This design was run with a modified .lib file in place of the original IHP SG13G2 PDK's. Gate delays, capacitances and power were changed (see the excerpt below), so these are not the results of the original IHP SG13G2. The PDK's .lef, .gds and wire RC files are unchanged.

### config.mk
export PLATFORM = ihp-sg13g2
export DESIGN_NAME = icache
export DESIGN_NICKNAME = d
export VERILOG_FILES = /design/src/rtl/cpu_types_pkg.sv /design/src/rtl/icache_frame_array.sv /design/src/rtl/icache.sv
export SDC_FILE = /design/constraint.sdc
export NUM_CORES = 1
export LEC_CHECK = 0
export BUFFER_PORTS_ARGS = -buffer_cell sg13g2_buf_4
export CORE_UTILIZATION = 55
export CTS_CLUSTER_SIZE = 4
export DETAILED_ROUTE_END_ITERATION = 10
export LIB_FILES = /design/modified/sg13g2_stdcell_typ_1p20V_25C.lib
export PLACE_DENSITY = 0.72
export SKIP_LAST_GASP = 1
export SYNTH_ARGS = -nofsm -noshare
export SYNTH_HDL_FRONTEND = slang
export SYNTH_HIERARCHICAL = 1
export SYNTH_SLANG_ARGS = --single-unit
### constraint.sdc
create_clock -name CLK -period 2.6 [get_ports CLK]
set_input_delay 0.13 -clock CLK [delete_from_list [all_inputs] [get_ports CLK]]
set_output_delay 0.13 -clock CLK [all_outputs]
set_load 0.02 [all_outputs]
### src/rtl/cpu_types_pkg.sv
// cpu_types_pkg: shared cache types and constants for the instruction cache.
package cpu_types_pkg;
  localparam int ICACHE_FRAMES = 16;
  localparam int ICACHE_IDX_W = $clog2(ICACHE_FRAMES);
  localparam int ICACHE_TAG_W = 30 - ICACHE_IDX_W;
  typedef struct packed {
    logic [ICACHE_TAG_W-1:0] tag;
    logic [ICACHE_IDX_W-1:0] idx;
    logic [1:0]              bytoff;
  } icachef_t;
  typedef struct packed {
    logic                    valid;
    logic [ICACHE_TAG_W-1:0] tag;
    logic [31:0]             data;
  } icache_frame;
  typedef enum logic {IDLE, FETCH} icache_state_t;
endpackage

### src/rtl/icache_frame_array.sv
// icache_frame_array: direct-mapped frame storage with clearable valid bits,
// one combinational read port and one write port.
module icache_frame_array #(
  parameter int NFRAMES = 16,
  parameter int IDX_W = $clog2(NFRAMES),
  parameter int TAG_W = 30 - IDX_W
) (
  input  logic             CLK,
  input  logic             nRST,
  input  logic [IDX_W-1:0] rd_idx,
  output logic             rd_valid,
  output logic [TAG_W-1:0] rd_tag,
  output logic [31:0]      rd_data,
  input  logic             wr_en,
  input  logic [IDX_W-1:0] wr_idx,
  input  logic [TAG_W-1:0] wr_tag,
  input  logic [31:0]      wr_data
);
  logic [NFRAMES-1:0] valid_q, valid_d;
  logic [TAG_W-1:0] tag_arr [NFRAMES];
  logic [31:0] data_arr [NFRAMES];
  always_comb begin
    valid_d = valid_q;
    if (wr_en) valid_d[wr_idx] = 1'b1;
  end
  // Tag/data are not reset; a reset edge must not write even if a fill was due.
  always_ff @(posedge CLK) begin
    valid_q <= nRST ? valid_d : '0;
    if (nRST && wr_en) begin
      tag_arr[wr_idx] <= wr_tag;
      data_arr[wr_idx] <= wr_data;
    end
  end
  assign rd_valid = valid_q[rd_idx];
  assign rd_tag = tag_arr[rd_idx];
  assign rd_data = data_arr[rd_idx];
endmodule

### src/rtl/icache.sv
// icache: direct-mapped read-only instruction cache; misses fetch one word
// over the iREN/iwait handshake while ihit stays low.
module icache
  import cpu_types_pkg::*;
#(
  parameter int NFRAMES = ICACHE_FRAMES
) (
  input  logic        CLK,
  input  logic        nRST,
  input  logic        imemREN,
  input  logic [31:0] imemaddr,
  output logic        ihit,
  output logic [31:0] imemload,
  output logic        iREN,
  output logic [31:0] iaddr,
  input  logic [31:0] iload,
  input  logic        iwait
);
  localparam int IDX_W = $clog2(NFRAMES);
  localparam int TAG_W = 30 - IDX_W;
  icache_state_t state_q, state_d;
  logic [29:0] miss_q, miss_d;
  logic rd_valid, wr_en, unused_bytoff;
  logic [TAG_W-1:0] rd_tag;
  logic [31:0] rd_data;
  assign unused_bytoff = ^imemaddr[1:0];
  icache_frame_array #(.NFRAMES(NFRAMES), .IDX_W(IDX_W), .TAG_W(TAG_W)) u_frames (
    .CLK(CLK),
    .nRST(nRST),
    .rd_idx(imemaddr[1+IDX_W:2]),
    .rd_valid(rd_valid),
    .rd_tag(rd_tag),
    .rd_data(rd_data),
    .wr_en(wr_en),
    .wr_idx(miss_q[IDX_W-1:0]),
    .wr_tag(miss_q[29:IDX_W]),
    .wr_data(iload)
  );
  always_comb begin
    ihit = imemREN & rd_valid & (rd_tag == imemaddr[31:2+IDX_W]);
    imemload = ihit ? rd_data : 32'h0;
    iREN = (state_q == FETCH);
    iaddr = iREN ? {miss_q, 2'b00} : 32'h0;
    wr_en = iREN & ~iwait;
    state_d = state_q;
    miss_d = miss_q;
    if (state_q == IDLE && imemREN && !ihit) begin
      state_d = FETCH;
      miss_d = imemaddr[31:2];
    end
    if (wr_en) state_d = IDLE;
  end
  always_ff @(posedge CLK) begin
    state_q <= nRST ? state_d : IDLE;
    miss_q <= nRST ? miss_d : '0;
  end
endmodule

### ihp-sg13g2_excerpts/config.mk
# Excerpt of ihp-sg13g2/config.mk
# A value set with ?= is a default, which the design's own settings replace.
export DONT_USE_CELLS += \
sg13g2_lgcp_1 \
sg13g2_sighold \
sg13g2_slgcp_1 \
sg13g2_dfrbp_2
export MIN_ROUTING_LAYER    ?= Metal2
export MAX_ROUTING_LAYER    ?= Metal5
### ihp-sg13g2_excerpts/tech.lef
# Excerpt of ihp-sg13g2/lef/sg13g2_tech.lef
LAYER Metal1
  TYPE ROUTING ;
  DIRECTION HORIZONTAL ;
  PITCH 0.42 ;
  WIDTH 0.16 ;
END Metal1
LAYER Metal2
  TYPE ROUTING ;
  DIRECTION VERTICAL ;
  PITCH 0.48 ;
  WIDTH 0.20 ;
END Metal2
LAYER Metal3
  TYPE ROUTING ;
  DIRECTION HORIZONTAL ;
  PITCH 0.42 ;
  WIDTH 0.20 ;
END Metal3
LAYER Metal4
  TYPE ROUTING ;
  DIRECTION VERTICAL ;
  PITCH 0.48 ;
  WIDTH 0.20 ;
END Metal4
LAYER Metal5
  TYPE ROUTING ;
  DIRECTION HORIZONTAL ;
  PITCH 0.42 ;
  WIDTH 0.20 ;
END Metal5
# Excerpt of ihp-sg13g2/lef/sg13g2_stdcell.lef
SITE CoreSite
  CLASS CORE ;
  SIZE 0.48 BY 3.78 ;
END CoreSite
### ihp-sg13g2_excerpts/setRC.tcl
# Excerpt of ihp-sg13g2/setRC.tcl
# kohm/um and pF/um, for estimates until the routed wires are extracted.
set_layer_rc -layer Metal2 -resistance 2.53519E-03 -capacitance 1.69121E-04
set_layer_rc -layer Metal3 -resistance 1.54329E-03 -capacitance 1.82832E-04
set_layer_rc -layer Metal4 -resistance 6.31424E-04 -capacitance 1.66454E-04
set_layer_rc -layer Metal5 -resistance 6.84051E-04 -capacitance 8.57431E-05
set_wire_rc -signal -resistance 2.07259E-03 -capacitance 1.73072E-04
set_wire_rc -clock -resistance 2.48603E-03 -capacitance 1.44812E-04
### ihp-sg13g2_excerpts/modified/cells.lib
/* Modified .lib (not the original IHP SG13G2 values) */
/* Excerpt of the modified library that the flow read. It holds, for a selection of cell families,
   the type with the most total area after synthesis of run 1. It also covers part of the worst
   setup path after synthesis of run 1. Delay tables are given for some arcs of that path, cut to
   the rows and columns near its slews and loads. Where several tables fit an arc's edges, the
   slowest sets its delay; tables that set no delay on this path are left out. The other tables are
   samples, cut to their first index points. Other cells, attributes and tables are omitted. */
/* /design/modified/sg13g2_stdcell_typ_1p20V_25C.lib (modified) */
library (sg13g2_stdcell_typ_1p20V_25C) {
  delay_model : table_lookup;
  capacitive_load_unit (1,pf);
  leakage_power_unit : "1pW";
  time_unit : "1ns";
  voltage_unit : "1V";
  input_threshold_pct_fall : 50;
  input_threshold_pct_rise : 50;
  nom_voltage : 1.2;
  output_threshold_pct_fall : 50;
  output_threshold_pct_rise : 50;
  slew_lower_threshold_pct_fall : 20;
  slew_lower_threshold_pct_rise : 20;
  slew_upper_threshold_pct_fall : 80;
  slew_upper_threshold_pct_rise : 80;
  power_lut_template (POWER_7x7ds1) {
    variable_1 : input_transition_time;
    variable_2 : total_output_net_capacitance;
  }
  lu_table_template (TIMING_DELAY_7x7ds1) {
    variable_1 : input_net_transition;
    variable_2 : total_output_net_capacitance;
  }
  power_lut_template (passive_POWER_7x1ds1) {
    variable_1 : input_transition_time;
  }
  cell (sg13g2_a22oi_1) {
    area : 10.8486;
    cell_leakage_power : 179.136;
    pin (Y) {
      direction : "output";
      function : "!((A1*A2)+(B1*B2))";
      timing () {
        related_pin : "B1";
        timing_sense : negative_unate;
        timing_type : combinational;
        when : "(A1 * !A2)";
        cell_rise (TIMING_DELAY_7x7ds1) {
          index_1 ("0.0186, 0.0966, 0.174");
          index_2 ("0.001, 0.0234");
          values ( \
            "0.065564, 0.217678", \
            "0.100733, 0.259011", \
            "0.124721, 0.298579" \
          );
        }
      }
      internal_power () {
        related_pin : "B2";
        rise_power (POWER_7x7ds1) {
          index_1 ("0.0186, 0.0966, 0.174");
          index_2 ("0.001, 0.0234");
          values ( \
            "0.00183103, 0.00200393", \
            "0.00164366, 0.00184393", \
            "0.00168074, 0.0018302" \
          );
        }
      }
    }
    pin (A1) {
      direction : "input";
      capacitance : 0.00270014;
    }
    pin (A2) {
      direction : "input";
      capacitance : 0.00269325;
    }
    pin (B1) {
      direction : "input";
      capacitance : 0.00264295;
    }
    pin (B2) {
      direction : "input";
      capacitance : 0.00262339;
    }
  }
  cell (sg13g2_and2_1) {
    area : 9.072;
    cell_leakage_power : 266.963;
    pin (X) {
      direction : "output";
      function : "(A*B)";
      timing () {
        related_pin : "B";
        timing_sense : positive_unate;
        timing_type : combinational;
        cell_rise (TIMING_DELAY_7x7ds1) {
          index_1 ("0.0186, 0.0966, 0.174");
          index_2 ("0.001, 0.0234, 0.039");
          values ( \
            "0.0687385, 0.135516, 0.177798", \
            "0.0987285, 0.166272, 0.208608", \
            "0.119174, 0.187879, 0.230271" \
          );
        }
      }
    }
    pin (A) {
      direction : "input";
      capacitance : 0.00236458;
    }
    pin (B) {
      direction : "input";
      capacitance : 0.00235859;
    }
  }
  cell (sg13g2_buf_1) {
    area : 7.2576;
    cell_leakage_power : 152.237;
    pin (X) {
      direction : "output";
      function : "A";
    }
    pin (A) {
      direction : "input";
      capacitance : 0.00212759;
    }
  }
  cell (sg13g2_buf_16) {
    area : 45.36;
    pin (X) {
      direction : "output";
      function : "A";
      timing () {
        related_pin : "A";
        timing_sense : positive_unate;
        timing_type : combinational;
        cell_rise (TIMING_DELAY_7x7ds1) {
          index_1 ("0.0186, 0.0966");
          index_2 ("0.001, 0.3744");
          values ( \
            "0.0766784, 0.178021", \
            "0.128246, 0.231223" \
          );
        }
      }
    }
    pin (A) {
      direction : "input";
      capacitance : 0.0160269;
    }
  }
  cell (sg13g2_dfrbpq_1) {
    area : 48.9888;
    cell_leakage_power : 740.248;
    pin (Q) {
      direction : "output";
      function : "IQ";
      timing () {
        related_pin : "CLK";
        timing_sense : non_unate;
        timing_type : rising_edge;
        cell_rise (TIMING_DELAY_7x7ds1) {
          index_1 ("0.0186, 0.0966");
          index_2 ("0.001, 0.0234");
          values ( \
            "0.167254, 0.237065", \
            "0.207455, 0.277881" \
          );
        }
      }
    }
    pin (CLK) {
      direction : "input";
      capacitance : 0.00285277;
      internal_power () {
        rise_power (passive_POWER_7x1ds1) {
          index_1 ("0.0186, 0.0966");
          values ( \
            "0.00673855, 0.0065029" \
          );
        }
      }
    }
    pin (D) {
      direction : "input";
      capacitance : 0.00146221;
    }
    pin (RESET_B) {
      direction : "input";
      capacitance : 0.00523926;
    }
    ff (IQ,IQN) {
      clear : "RESET_B'";
      clocked_on : "CLK";
      next_state : "D";
    }
  }
  cell (sg13g2_mux2_1) {
    area : 18.144;
    cell_leakage_power : 335.021;
    pin (X) {
      direction : "output";
      function : "(!S*A0)+(S*A1)";
      internal_power () {
        related_pin : "S";
        rise_power (POWER_7x7ds1) {
          index_1 ("0.0186, 0.0966");
          index_2 ("0.001, 0.0234, 0.039");
          values ( \
            "0.00962138, 0.0100248, 0.010054", \
            "0.00952456, 0.00990753, 0.00996944" \
          );
        }
      }
    }
    pin (A0) {
      direction : "input";
      capacitance : 0.00222444;
    }
    pin (A1) {
      direction : "input";
      capacitance : 0.00230769;
    }
    pin (S) {
      direction : "input";
      capacitance : 0.00404025;
    }
  }
  cell (sg13g2_mux4_1) {
    area : 38.1024;
    pin (X) {
      direction : "output";
      function : "(A0*(!S0*!S1))+(A1*(S0*!S1))+(A2*(!S0*S1))+(A3*(S0*S1))";
      timing () {
        related_pin : "S0";
        timing_sense : negative_unate;
        timing_type : combinational;
        when : "(A2 * !A3 * S1)";
        cell_fall (TIMING_DELAY_7x7ds1) {
          index_1 ("0.0966, 0.174, 0.3294");
          index_2 ("0.001, 0.0234, 0.039");
          values ( \
            "0.213329, 0.28686, 0.323564", \
            "0.236313, 0.309764, 0.346069", \
            "0.270132, 0.343409, 0.379566" \
          );
        }
      }
    }
    pin (A0) {
      direction : "input";
      capacitance : 0.00222592;
    }
    pin (A1) {
      direction : "input";
      capacitance : 0.00220779;
    }
    pin (A2) {
      direction : "input";
      capacitance : 0.00222484;
    }
    pin (A3) {
      direction : "input";
      capacitance : 0.00227425;
    }
    pin (S0) {
      direction : "input";
      capacitance : 0.00659902;
    }
    pin (S1) {
      direction : "input";
      capacitance : 0.00401444;
    }
  }
  cell (sg13g2_nand2_1) {
    area : 7.2576;
    cell_leakage_power : 160.054;
    pin (Y) {
      direction : "output";
      function : "!(A*B)";
      timing () {
        related_pin : "A";
        timing_sense : negative_unate;
        timing_type : combinational;
        cell_fall (TIMING_DELAY_7x7ds1) {
          index_1 ("0.0186, 0.0966");
          index_2 ("0.001, 0.0234");
          values ( \
            "0.0262299, 0.108004", \
            "0.0460501, 0.144071" \
          );
        }
      }
    }
    pin (A) {
      direction : "input";
      capacitance : 0.00288593;
    }
    pin (B) {
      direction : "input";
      capacitance : 0.00297812;
    }
  }
  cell (sg13g2_nor3_2) {
    area : 16.3296;
    pin (Y) {
      direction : "output";
      function : "!(A+B+C)";
      timing () {
        related_pin : "B";
        timing_sense : negative_unate;
        timing_type : combinational;
        cell_rise (TIMING_DELAY_7x7ds1) {
          index_1 ("0.0186, 0.0966");
          index_2 ("0.001, 0.0468, 0.078");
          values ( \
            "0.0575808, 0.239762, 0.361914", \
            "0.0794268, 0.265654, 0.388289" \
          );
        }
      }
    }
    pin (A) {
      direction : "input";
      capacitance : 0.00593248;
    }
    pin (B) {
      direction : "input";
      capacitance : 0.00592435;
    }
    pin (C) {
      direction : "input";
      capacitance : 0.00573901;
    }
  }
  cell (sg13g2_nor4_1) {
    area : 10.8864;
    cell_leakage_power : 184.559;
    pin (Y) {
      direction : "output";
      function : "!(A+B+C+D)";
    }
    pin (A) {
      direction : "input";
      capacitance : 0.00307635;
    }
    pin (B) {
      direction : "input";
      capacitance : 0.00309309;
    }
    pin (C) {
      direction : "input";
      capacitance : 0.0030615;
    }
    pin (D) {
      direction : "input";
      capacitance : 0.00291757;
    }
  }
  cell (sg13g2_o21ai_1) {
    area : 9.072;
    cell_leakage_power : 221.62;
    pin (Y) {
      direction : "output";
      function : "!((A1+A2)*B1)";
      timing () {
        related_pin : "A1";
        timing_sense : negative_unate;
        timing_type : combinational;
        cell_fall (TIMING_DELAY_7x7ds1) {
          index_1 ("0.0186, 0.0966, 0.174");
          index_2 ("0.001, 0.0234");
          values ( \
            "0.041245, 0.125832", \
            "0.0651589, 0.157134", \
            "0.0799985, 0.183605" \
          );
        }
      }
    }
    pin (A1) {
      direction : "input";
      capacitance : 0.00266352;
    }
    pin (A2) {
      direction : "input";
      capacitance : 0.00263907;
    }
    pin (B1) {
      direction : "input";
      capacitance : 0.00253561;
    }
  }
  cell (sg13g2_or4_1) {
    area : 14.5152;
    cell_leakage_power : 208.503;
    pin (X) {
      direction : "output";
      function : "(A+B+C+D)";
      timing () {
        related_pin : "A";
        timing_sense : positive_unate;
        timing_type : combinational;
        cell_fall (TIMING_DELAY_7x7ds1) {
          index_1 ("0.0186, 0.0966");
          index_2 ("0.001, 0.0234");
          values ( \
            "0.234769, 0.344348", \
            "0.267763, 0.377315" \
          );
        }
      }
    }
    pin (A) {
      direction : "input";
      capacitance : 0.00287251;
    }
    pin (B) {
      direction : "input";
      capacitance : 0.00277184;
    }
    pin (C) {
      direction : "input";
      capacitance : 0.00273547;
    }
    pin (D) {
      direction : "input";
      capacitance : 0.00264434;
    }
  }
  cell (sg13g2_tiehi) {
    area : 7.2576;
    cell_leakage_power : 80.1312;
    pin (L_HI) {
      direction : "output";
      function : "1";
    }
  }
  cell (sg13g2_xor2_1) {
    area : 14.5152;
    cell_leakage_power : 336.367;
    pin (X) {
      direction : "output";
      function : "(A^B)";
      timing () {
        related_pin : "B";
        timing_sense : positive_unate;
        timing_type : combinational;
        when : "!A";
        cell_fall (TIMING_DELAY_7x7ds1) {
          index_1 ("0.0186, 0.0966");
          index_2 ("0.001, 0.0234");
          values ( \
            "0.0914899, 0.16032", \
            "0.126761, 0.197223" \
          );
        }
      }
    }
    pin (A) {
      direction : "input";
      capacitance : 0.0053431;
    }
    pin (B) {
      direction : "input";
      capacitance : 0.00477612;
    }
  }
}
(results with the modified .lib)
# Word level (Yosys, flattened, before mapping)
# Memory sizes are Yosys's and may differ from the RTL's.
# Index checks and enable logic that the tools add are counted.
word_totals:
  elab_cells: 30
  memories: 2
  mem_bits_rw: 928
  reg_bits: 47
  output_inout_bits: 66
  inputBits: 68
op_classes:
  n_eq_ne: 1
  reduce_logical: 6
  n_bitwise: 7
  magnitude_cmp: 3
  mux: 8
mem_list:
  columns: ["name", "depth", "word_bits", "read_ports", "rd_ports_with_merged_regs", "write_ports", "line", "text"]
  rows:
  - ["u_frames.data_arr", 16, 32, 1, 0, 1, "icache_frame_array.sv:21", "logic [31:0] data_arr [NFRAMES];"]
  - ["u_frames.tag_arr", 16, 26, 1, 0, 1, "icache_frame_array.sv:20", "logic [TAG_W-1:0] tag_arr [NFRAMES];"]
op_table:
  columns: ["op", "count"]
  rows:
  - ["32-bit two-way mux", 2]
  - ["26-bit == test", 1]
  - ["16-bit OR", 1]
  - ["4-bit by 5-bit < comparator with 1-bit output, second input constant", 2]
  - ["1-bit binary-select mux with 4-bit select", 1]
  - ["1-bit demux with 4-bit select", 1]
  - ["4-bit by 1-bit greater-or-equal comparator with 1-bit output, second input constant", 1]
  - ["1-bit logical AND", 4]
  - ["1-bit two-way mux", 4]
  - ["1-bit AND", 3]
  - ["1-bit NOT", 3]
  - ["2-bit OR reduction", 1]
  - ["1-bit logical NOT", 1]

# Depth between registers and ports, before layout
# Gate-level depths: netlist of run 1.
logic_depth:
  depth_word: 6
  mapped_depth: 15
  ltp_nobuf: 8

# Cells and area by module
# The synthesis of run 1 kept the hierarchy.
modules_own_cells:
  columns: ["module", "area_per_inst_um2", "instances", "cells_per_inst", "seq_area_each_um2"]
  rows:
  - ["icache_frame_array", 77940.3, 1, 2650, 46245.4]
  - ["icache", 4851.7, 1, 372, 1518.7]

# Worst setup path before layout of run 1
# OpenSTA, ideal clock, no wires.
synth_timing:
  path_kind: "input-to-reg"
  startpoint: "input port imemaddr[4]"
  endpoint: "register state_q, in the netlist iREN"
  required_time_ps: 2471
  stages: 15
  arrival_time_ps: 2001
  setup_ps: 129
  path_buffers: 7
  setup_slack_ps: 470
  cell_sequence: "buf_2 -> buf_8 -> buf_4 -> buf_4 -> mux4_1 -> a22oi_1 -> nand2_1 -> xor2_1 -> or4_1 -> buf_2 -> nor3_2 -> and2_1 -> buf_8 -> buf_16 -> o21ai_1"
synth_via:
  word_cells_on_any_way: 8
  classes_between: "1 x eq/ne; 2 x mux; 2 x bitwise; 2 x reduce/logical; 1 x memory"
synth_lines:
  columns: ["item", "line", "text"]
  rows:
  - ["start, declared", "icache.sv:11", "input logic [31:0] imemaddr,"]
  - ["memory 16 x 26 bit", null, null]
  - ["named net rd_tag[18]", "icache.sv:24", "logic [TAG_W-1:0] rd_tag;"]
  - ["26-bit == test", "icache.sv:40", "ihit = imemREN & rd_valid & (rd_tag == imemaddr[31:2+IDX_W]);"]
  - ["1-bit AND", "icache.sv:40", null]
  - ["1-bit logical NOT", "icache.sv:47", "if (state_q == IDLE && imemREN && !ihit) begin"]
  - ["1-bit logical AND", "icache.sv:47", null]
  - ["end signal, assigned", "icache.sv:54", "state_q <= nRST ? state_d : IDLE;"]
  - ["end, declared", "icache.sv:21", "icache_state_t state_q, state_d;"]
# The timed path passes the listed nets, and every way through them passes these cells. The select of a mux whose other input is x is not followed.
# A chain may end at the register's enable or synchronous reset.

# Final worst setup path of run 1
layout_timing:
  startpoint: "input port imemaddr[4]"
  endpoint: "output port imemload[10]"
layout_via:
  word_cells_on_any_way: 8
  classes_between: "1 x eq/ne; 3 x mux; 2 x bitwise; 2 x memory"
layout_lines:
  columns: ["item", "line", "text"]
  rows:
  - ["memory 16 x 32 bit", null, null]
  - ["named net rd_data[10]", "icache.sv:25", "logic [31:0] rd_data;"]
  - ["32-bit two-way mux", "icache.sv:41", "imemload = ihit ? rd_data : 32'h0;"]
  - ["end, declared", "icache.sv:13", "output logic [31:0] imemload,"]
# The timed path passes the listed nets, and every way through them passes these cells. The select of a mux whose other input is x is not followed.

# Use of the excerpt's cells after synthesis of run 1
synth_cell_usage:
  columns: ["lib_cell", "count", "area_um2"]
  rows:
  - ["dfrbpq_1", 975, 47764.1]
  - ["mux2_1", 928, 16837.6]
  - ["mux4_1", 236, 8992.2]
  - ["a22oi_1", 118, 1280.1]
  - ["buf_1", 167, 1212.0]
  - ["nand2_1", 95, 689.5]
  - ["and2_1", 64, 580.6]
  - ["nor4_1", 41, 446.3]
  - ["xor2_1", 24, 348.4]
  - ["o21ai_1", 31, 281.2]
  - ["buf_16", 6, 272.2]
  - ["nor3_2", 3, 49.0]
  - ["or4_1", 3, 43.5]
  - ["tiehi", 2, 14.5]
  - ["types not in the excerpt (16)", 329, 3980.8]
  - ["total", 3022, 82792.1]

# Cell delays on the worst setup path before layout of run 1
# OpenSTA, ideal clock, no wires.
synth_path_start:
  path_kind: "input-to-reg"
  input_arrival_ns: 0.1300
synth_path_arcs:
  columns: ["lib_cell", "pins", "edges", "in_slew_ns", "load_pF", "arc_delay_ns", "t_out_ns"]
  rows:
  - ["buf_2", "A -> X", "rise -> rise", 0.0000, 0.0107, 0.0848, 0.2148]
  - ["buf_8", "A -> X", "rise -> rise", 0.0452, 0.0243, 0.1068, 0.3216]
  - ["buf_4", "A -> X", "rise -> rise", 0.0367, 0.0209, 0.1327, 0.4544]
  - ["buf_4", "A -> X", "rise -> rise", 0.0530, 0.0786, 0.2097, 0.6641]
  - ["mux4_1", "S0 -> X", "rise -> fall", 0.1277, 0.0025, 0.2276, 0.8916]
  - ["a22oi_1", "B1 -> Y", "fall -> rise", 0.0345, 0.0029, 0.0859, 0.9776]
  - ["nand2_1", "A -> Y", "rise -> fall", 0.0841, 0.0047, 0.0586, 1.0362]
  - ["xor2_1", "B -> X", "fall -> fall", 0.0440, 0.0060, 0.1184, 1.1546]
  - ["or4_1", "A -> X", "fall -> fall", 0.0668, 0.0024, 0.2621, 1.4166]
  - ["buf_2", "A -> X", "fall -> fall", 0.0508, 0.0159, 0.1319, 1.5485]
  - ["nor3_2", "B -> Y", "fall -> rise", 0.0524, 0.0024, 0.0727, 1.6212]
  - ["and2_1", "B -> X", "rise -> rise", 0.0528, 0.0082, 0.1034, 1.7246]
  - ["buf_8", "A -> X", "rise -> rise", 0.0462, 0.0516, 0.1222, 1.8468]
  - ["buf_16", "A -> X", "rise -> rise", 0.0547, 0.0274, 0.1077, 1.9545]
  - ["o21ai_1", "A1 -> Y", "rise -> fall", 0.0308, 0.0015, 0.0468, 2.0013]
synth_capture:
  arrival_time_ns: 2.0013
  required_time_ns: 2.4712
  setup_slack_ns: 0.4699

(results with the modified .lib)
==> reports/results.ini, run 1 <==
[placement]
place_inst = 4263
placed_area_mm2 = 0.0923
place_hpwl_mm = 112
io_buffers = 129
gp_congestion = 0.459

[sta]
drv_slew = 0
period_share_pct = 101
max_slew.worst_pin.slew_ns = 0.690
fin_hold_ws_ns = 0.116
rsz0062_at_grt = yes
slew_headroom_pct = 72.5
drv_fanout = 1
post-route-min-period_ns = 2.61
finalSetupTns_ns = -0.0240
hold_violations = 0
setup_viol = 4
finalClockSkew_ns = 0.0132
fin_ws_ns = -0.0141
max_freq_mhz = 383

[finish]
layoutNonFillerInstCount = 4681
n_antenna_cell = 0
final_cell_mix = dfrbpq_1 (975), tiehi (975), mux2_1 (928)
utilization_pct = 73.1
area_growth_pct = 31.9
fin_area_mm2 = 0.109
nets = 4738
drive_gt1_share_pct = 13.5

[clocking]
ctsHtreeMaxLevel = 6
cts_root_buffer = buf_16
clk_latency_ns = 0.59
cts.clk_slew.worst_paths_ns = 0.03
cts_tree = built
cts_buffers = 325
clock_path_buffers = 4
cts.sinks = 975

[setup_path]
r2r_cells = 11
slowest_stage = buf_1
critPathArrivalTime_ns = 2.48
crit_top_cell = buf_1
reg2reg_slack_ns = 0.13
worst-path-buf-inv = 8
critPathMaxStageDelay_ns = 0.46
r2r_end = miss_q[1]
crit_fanout = 8
cp-end-kind = output port
path_cells = buf_4, buf_16, buf_2, buf_1, buf_1, buf_1, buf_1, mux4_1, a22oi_1, nand2_1, and2_1, buf_8
crit_required_ns = 2.47
cp_top_family = buffers and inverters
start_kind = primary input
r2r_start = u_frames/tag_arr[4][18]
crit_type = primary input to output port

[routing]
viasPerCell = 5.98
routed_wl_mm = 159
ant_nets = 0
drc = 0
wl_metal4_mm = 3.40
num_vias = 27992
dr.first_iter.drc_count = 1231
wl_metal3_mm = 73.4
drt-metal2-wl_mm = 82.3
dr.pass1.iters = 4
routedWlPerCell_um = 34.0

[pwr]
irDropWorstVdd_v = 0.00825
power_density_mw_per_mm2 = 342
p_leak_nw = 4940

[synth]
yosysSeqAreaShare_pct = 57.7
yosys_warnings = 4
avgSynthCellArea_um2 = 27.4
syn_inst = 3022
synth_area_mm2 = 0.0828
synth_seq_cells = 975
synth.distinct_cells = 30

[outcome]
violations = fanout limit, setup timing
outcome = finished with violations

[worst_hold_path]
min_to = miss_q[0]
hold_start = imemaddr[2]
holdPathStages = 5
worstHoldPathType = primary input to flip-flop

[floorplan]
num_io_pins = 134
core.rowCount = 102
start_util_pct = 55.4
core_mm2 = 0.149
die_width_um = 423
die_h_um = 423
die_area_mm2 = 0.179
n_tap_cell = 0

[grt]
grt_pass1_vias = 30717
grt_use_total_pct = 11.5
grt_overflow_total = 0
grt_pass1_wl_mm = 239
grt_max_degree = 17
antenna_found_initial = 1

[job]
cap_violations = 0

[cells by family (layout without fill, tap and decap cells)]
logic type	after synthesis	in the layout	synth area share (%)
mux	1164	1164	31.2
flops	975	975	57.7
buf+inv	362	1047	5.03
simple gates	297	297	3.14
compound gates	194	194	2.44
xor+xnor	27	27	0.473
other cells	3	977	0.0263
[cell type report]
class | instances | area (µm²)
fillers | 5555 | 40100
flip-flops and latches | 975 | 47800
repair buffers | 709 | 8150
multi-input cells | 1682 | 30900
clock buffers | 337 | 15300
tie cells | 977 | 7090
clock inverters | 1 | 5.44
[metal layers]
| layer | global-route usage [%] | share of wire [%] | up-vias |
|---|---|---|---|
| Metal4 | 0.309 | 2.1 | 2 |
| Metal5 | 0 | 0.0025 | - |
| Metal1 | - | - | 14567 |
| Metal2 | 26.7 | 52 | 12991 |
| Metal3 | 19.4 | 46 | 432 |
[per-stage QoR]
stage / worst slack [ns] / power, mW
3_3_place_gp: -0.0484 / 15.2
3_5_place_dp: -0.00235 / 15.3
2_1_floorplan: 0.470 / 14.7
4_1_cts: -0.0965 / 37.4
6_report: -0.0141 / 37.4
5_1_grt: -0.257 / 38.3
[timing repair]
| action | 4_1_cts | 5_1_grt |
|---|---|---|
| endpoints found under the hold margin | 338 | 0 |
| pin swaps | 15 | 7 |
| gates resized for setup | 32 | 16 |
| cloned | 0 | 0 |
| endpoints found under the setup margin | 29 | 46 |
| hold buffers | 73 | 0 |
| setup buffers | 6 | 1 |
[worst register-to-register path: cells and delay by family (launching register included)]
kind / cells / stage delay (ns)
simple gates: 3 / 0.62
buf+inv: 3 / 0.84
mux: 1 / 0.18
xor+xnor: 1 / 0.19
compound gates: 3 / 0.32
flops: 1 / 0.19
[where the power goes]
group | internal (mW) | switching (mW) | total (mW)
logic | 1.13 | 0.828 | 1.96
registers | 13.0 | 0.272 | 13.3
clock network | 15.7 | 6.35 | 22.1
total | 29.9 | 7.45 | 37.4
[worst max-delay path by stage]
stage	from	end	slack, ns	depth (start not counted)
after CTS	u_frames/tag_arr[4][4]	imemload[16]	-0.1	11
after detailed placement	imemaddr[4]	imemload[9]	-0.002	11
after global routing	u_frames/tag_arr[4][1]	imemload[16]	-0.26	12
after floorplan	imemaddr[4]	iREN	0.47	15
final	imemaddr[4]	imemload[10]	-0.01	12
after global placement	imemaddr[4]	imemload[10]	-0.05	12
[synthesized netlist by cell type (all sizes together)]
master,count,area (µm²)
a21o,15,191
a21oi,30,272
a22oi,118,1280
and2,64,581
and4,1,14.5
buf,362,4160
dfrbpq,975,47800
mux2,928,16800
mux4,236,8990
nand2,97,711
nand2b,4,52.6
nand3,33,299
nand4,2,21.8
nor2,35,254
nor2b,4,36.3
nor3,13,140
nor4,41,446
o21ai,31,281
or4,3,43.5
tiehi,2,14.5
tielo,1,7.26
xnor2,3,43.5
xor2,24,348
[registers in the layout, summed over array words and instances, names as in the netlist]
signal,cells
u_frames/data_arr,512
u_frames/tag_arr,416
miss_q,30
u_frames/valid_q,16
iREN,1
Power figures use the tool's default switching activity.
==> run 2, diff against run 1 <==
CORE_MARGIN = 25   (was not set)
TNS_END_PERCENT = 5   (was not set)
clock period = 3 ns   (was 2.6 ns; I/O delays follow)
(results with the modified .lib)
==> reports/results.ini, run 2 (synthesis gave the netlist of run 1 again) <==
[placement]
place_inst = 4244
placed_area_mm2 = 0.0919
gp_congestion = 0.500
io_buffers = 129
place_hpwl_mm = 113

[routing]
dr.pass1.iters = 5
num_vias = 27800
drt-metal2-wl_mm = 83.1
wl_metal4_mm = 3.14
dr.first_iter.drc_count = 1191
drc = 0
wl_metal3_mm = 75.6
routed_wl_mm = 162
routedWlPerCell_um = 34.8
viasPerCell = 5.98
ant_nets = 0

[sta]
slew_headroom_pct = 64.3
rsz0062_at_grt = yes
post-route-min-period_ns = 2.80
max_freq_mhz = 357
drv_slew = 0
drv_fanout = 1
finalClockSkew_ns = 0.0183
hold_violations = 0
max_slew.worst_pin.slew_ns = 0.894
setup_viol = 0
period_share_pct = 93.4

[finish]
drive_gt1_share_pct = 12.8
area_growth_pct = 30.7
fin_area_mm2 = 0.108
largest_reg_flops = 512
layoutNonFillerInstCount = 4648
final_cell_mix = dfrbpq_1 (975), tiehi (975), mux2_1 (928)
regMostFlops = u_frames/data_arr
n_antenna_cell = 0
nets = 4705
largest_registers = u_frames/data_arr x512, u_frames/tag_arr x416, miss_q x30

[pwr]
fin_total_pwr_mw = 32.3
p_leak_nw = 4990
irDropWorstVdd_v = 0.00549
power_density_mw_per_mm2 = 299

[clocking]
cts_root_buffer = buf_16
clk_latency_ns = 0.59
cts_setup_buffers = 0
ctsHtreeMaxLevel = 6
cts.sinks = 975
cts.clk_slew.worst_paths_ns = 0.03
clock_path_buffers = 4
cts_buffers = 325
cts_tree = built

[grt]
grt_pass1_wl_mm = 241
grt_max_degree = 17
use_metal3_pct = 18.5
grt_use_total_pct = 10.8
grt_overflow_total = 0
use_metal2_pct = 25.1
busiest_layer = Metal2
grt_pass1_vias = 30653
antenna_found_initial = 1
grt_use_metal4_pct = 0.250

[floorplan]
die_area_mm2 = 0.192
die_width_um = 438
start_util_pct = 55.4
core.rowCount = 102
core_mm2 = 0.149
die_h_um = 438
num_io_pins = 134
n_tap_cell = 0

[outcome]
outcome = finished with violations
violations = fanout limit

[setup_path]
crit_required_ns = 2.85
r2r_cells = 6
critPathArrivalTime_ns = 2.65
start_kind = primary input
crit_fanout = 8
crit_type = primary input to output port
cp-end-kind = output port

[worst_hold_path]
worstHoldPathType = primary input to flip-flop
holdPathStages = 4

[job]
cap_violations = 0

==> run 2: cell types whose count changed in the layout (fill, tap and decap cells not counted), moves of 3 or more <==
| cell | change |
|---|---|
| buf_8 | -36 |
| buf_4 | +17 |
| nand2_1 | +8 |
| nand2_2 | -8 |
| dlygate4sd3_1 | -7 |
| buf_1 | -6 |
| buf_16 | -4 |
| buf_2 | +3 |
==> run 2: per-layer routing <==
metal	part of all wire, %	vias up
Metal1	-	14484
Metal2	51	12897
Metal3	47	417
Metal4	1.9	2
Metal5	0.0025	-
==> run 2: cell type report <==
class	count	area (µm²)
sequential	975	47800
fill	5619	41100
multi-input combinational	1682	30900
clock buffer	337	15300
timing repair buffer	676	7230
tie	977	7090
clock inverter	1	5.44
==> run 2: worst max-delay path, stage by stage <==
cell     delay (ns)
buf_4          0.19
buf_2          0.25
buf_2          0.27
buf_1          0.23
buf_1          0.33
buf_1          0.50
mux4_1         0.32
a22oi_1        0.13
nand2_1        0.07
and2_1         0.08
buf_4          0.11
==> run 2: final timing paths <==
| kind | start | end | slack [ns] |
|---|---|---|---|
| hold / removal | imemaddr[4] | miss_q[2] | 0.10 |
| setup reg to reg | iREN | u_frames/data_arr[13][26] | 0.42 |
| setup / recovery | imemaddr[4] | imemload[21] | 0.20 |
| hold reg to reg | u_frames/valid_q[0] | u_frames/valid_q[0] | 0.31 |
==> run 2: report_power, final <==
part	internal (mW)	switching (mW)	total, mW
registers	11.3	0.233	11.5
logic	0.957	0.719	1.68
clock network	13.6	5.47	19.1
==> run 2: metrics by stage <==
step                setup WS, ns  utilization [%]  TNS (ns)  hold WS, ns
CTS                        0.130             72.5         0       0.0479
global placement           0.154             61.5         0        0.285
finish                     0.199             72.5         0        0.103
global route            -0.00408             72.5  -0.00408       0.0605
floorplan                  0.850                -         0        0.244
detailed placement         0.141             61.5         0        0.285
==> run 2: what timing repair did <==
| action | in CTS | in global routing |
|---|---|---|
| endpoints found under the setup margin | 0 | 3 |
| hold endpoints to repair | 357 | 0 |
| gates resized for setup | 0 | 1 |
| hold buffers | 66 | 0 |
==> run 3, diff against run 2 <==
ABC_AREA = 1   (was not set)
PLACE_DENSITY = 0.71   (was 0.72)
(results with the modified .lib)
==> reports/results.ini, run 3 <==
[setup_path]
crit_fanout = 8
cp-end-kind = output port
crit_required_ns = 2.85
reg2reg_slack_ns = 0.65
r2r_start = u_frames/tag_arr[8][7]
crit_type = primary input to output port
critPathArrivalTime_ns = 2.71
start_kind = primary input
startpoint = imemaddr[2]

[finish]
regMostFlops = u_frames/data_arr
layoutNonFillerInstCount = 7873
regArea_mm2 = 0.0478
final_common_cell = nand2_1
fill_cells = 8277
area_growth_pct = 21.2
multi_input_area_mm2 = 0.0340
final_cell_mix = nand2_1 (1840), o21ai_1 (1113), dfrbpq_1 (975), tiehi (975), buf_1 (710)
nets = 7929
largest_reg_flops = 512
largest_registers = u_frames/data_arr x512, u_frames/tag_arr x416, miss_q x30
fin_area_mm2 = 0.116
drive_gt1_share_pct = 8.54

[placement]
post-place-ws_ns = -0.0954
gp_congestion = 0.524
placed_area_mm2 = 0.0996
place_inst = 7463
io_buffers = 129
place_hpwl_mm = 146

[outcome]
violations = fanout limit
outcome = finished with violations

[synth]
avgSynthCellArea_um2 = 15.8
yosys_warnings = 4
synth_commonest_cells = nand2_1 (1840), o21ai_1 (1113), dfrbpq_1 (975), nand3_1 (621), inv_1 (438)
yosysTopAreaCell = dfrbpq_1
synth_area_mm2 = 0.0958
synthTopCellsByArea = dfrbpq_1 (50%), nand2_1 (14%), o21ai_1 (11%), nand3_1 (5.9%), buf_16 (5.3%)
syn_inst = 6062
synth_seq_cells = 975
yosysSeqAreaShare_pct = 49.9
synth.most_common_cell = nand2_1
ys.flop_type = dfrbpq_1
synth.distinct_cells = 26
synth_top_area_share_pct = 49.9

[sta]
slew_headroom_pct = 66.2
rsz0062_at_grt = yes
setup_viol = 0
drv_fanout = 1
period_share_pct = 95.3
hold_violations = 0
max_freq_mhz = 350
finalClockSkew_ns = 0.0190
drv_slew = 0
post-route-min-period_ns = 2.86
max_slew.worst_pin.slew_ns = 0.847
fin_ws_ns = 0.141

[clocking]
cts_root_buffer = buf_16
clock_path_buffers = 4
cts.sinks = 975
cts_tree = built
clk_latency_ns = 0.60
cts_buffers = 325
ctsHtreeMaxLevel = 6
cts.clk_slew.worst_paths_ns = 0.03

[floorplan]
num_io_pins = 134
core_mm2 = 0.173
core.rowCount = 110
die_width_um = 467
die_area_mm2 = 0.218
n_tap_cell = 0
die_h_um = 467
start_util_pct = 55.3

[pwr]
power_density_mw_per_mm2 = 283
irDropWorstVdd_v = 0.0131
p_leak_nw = 6350
fin_total_pwr_mw = 32.9

[routing]
routedWlPerCell_um = 25.6
routed_wl_mm = 202
drc = 0
ant_nets = 0
viasPerCell = 5.62
dr.pass1.iters = 5
num_vias = 44215
dr.first_iter.drc_count = 2349

[grt]
grt_max_degree = 17
grt_use_total_pct = 11.8
grt_pass1_vias = 43737
antenna_found_initial = 0
grt_pass1_wl_mm = 308
grt_overflow_total = 0

[job]
cap_violations = 0

[worst_hold_path]
hold_start = imemREN
worstHoldPathType = primary input to flip-flop

## run 3: changes by cell type after synthesis, sizes merged, moves of 28 or more
cell and change:
buf +151, nor2 +102, a21oi -28, nor4 -41
nor2b +34, a22oi -118, and2 -31, inv +449
nand2 +1831, mux4 -236, o21ai +1082, nand2b +223
mux2 -928, nand3 +588
## run 3: kinds of logic after synthesis
kind of cell | count (synthesis) | share of synthesized area (%)
simple gates | 3004 | 24.9
xor+xnor | 3 | 0.0455
buf+inv | 962 | 14.6
other cells | 3 | 0.0227
compound gates | 1115 | 10.6
flops | 975 | 49.9
## run 3: cell type report
class	count	share of cell area, %
Multi-Input combinational cell	4122	29.3
Clock inverter	1	0.00469
Timing Repair Buffer	1011	8.14
Tie cell	977	6.11
Antenna cell	1	0.00469
Clock buffer	337	13.2
Sequential cell	975	41.1
Inverter	449	2.13
## run 3: worst paths after layout
kind	endpoint	depth (start not counted)
worst max-delay path	imemload[10]	14
worst min-delay path	miss_q[26]	11
worst max register to register	miss_q[5]	18
worst min register to register	u_frames/tag_arr[6][9]	2
## run 3: per-stage QoR
stage          util (%)  TNS (ns)  hold slack [ns]
2_1_floorplan         -         0            0.236
3_3_place_gp       57.5         0            0.276
3_5_place_dp       57.5    -0.694            0.280
4_1_cts            67.0         0          0.00593
5_1_grt            67.0    -0.539           0.0450
6_report           67.0         0            0.106
## run 3: worst max-delay path: stages
cell and delay [ns]:
buf_4 0.15, buf_2 0.22, buf_1 0.28, buf_1 0.33
buf_1 0.40, buf_1 0.34, buf_1 0.30, nand2_1 0.08
nand3_1 0.05, nand3_1 0.08, nand3_1 0.06, nand2_1 0.06
and2_1 0.09, buf_4 0.12
## run 3: repair_timing
action                                  CTS  global route
endpoints found under the setup margin   25            32
endpoints found under the hold margin   253             0
pin swaps                                 0             0
gates resized for setup                   2             8
hold buffers                             71             0
setup buffers                             0             0
## run 3: metal layers
metal	up-vias	track usage (%)	routed length (µm)
Metal5	-	0	44
Metal4	8	0.275	8350
Metal3	1247	19.8	92200
Metal2	20084	27.9	101000
Metal1	22876	-	-
## run 3: power breakdown
| part | total, mW | switching (mW) | internal, mW |
|---|---|---|---|
| Combinational | 1.94 | 1.31 | 0.631 |
| Sequential | 11.8 | 0.309 | 11.5 |
| Clock | 19.2 | 5.56 | 13.6 |
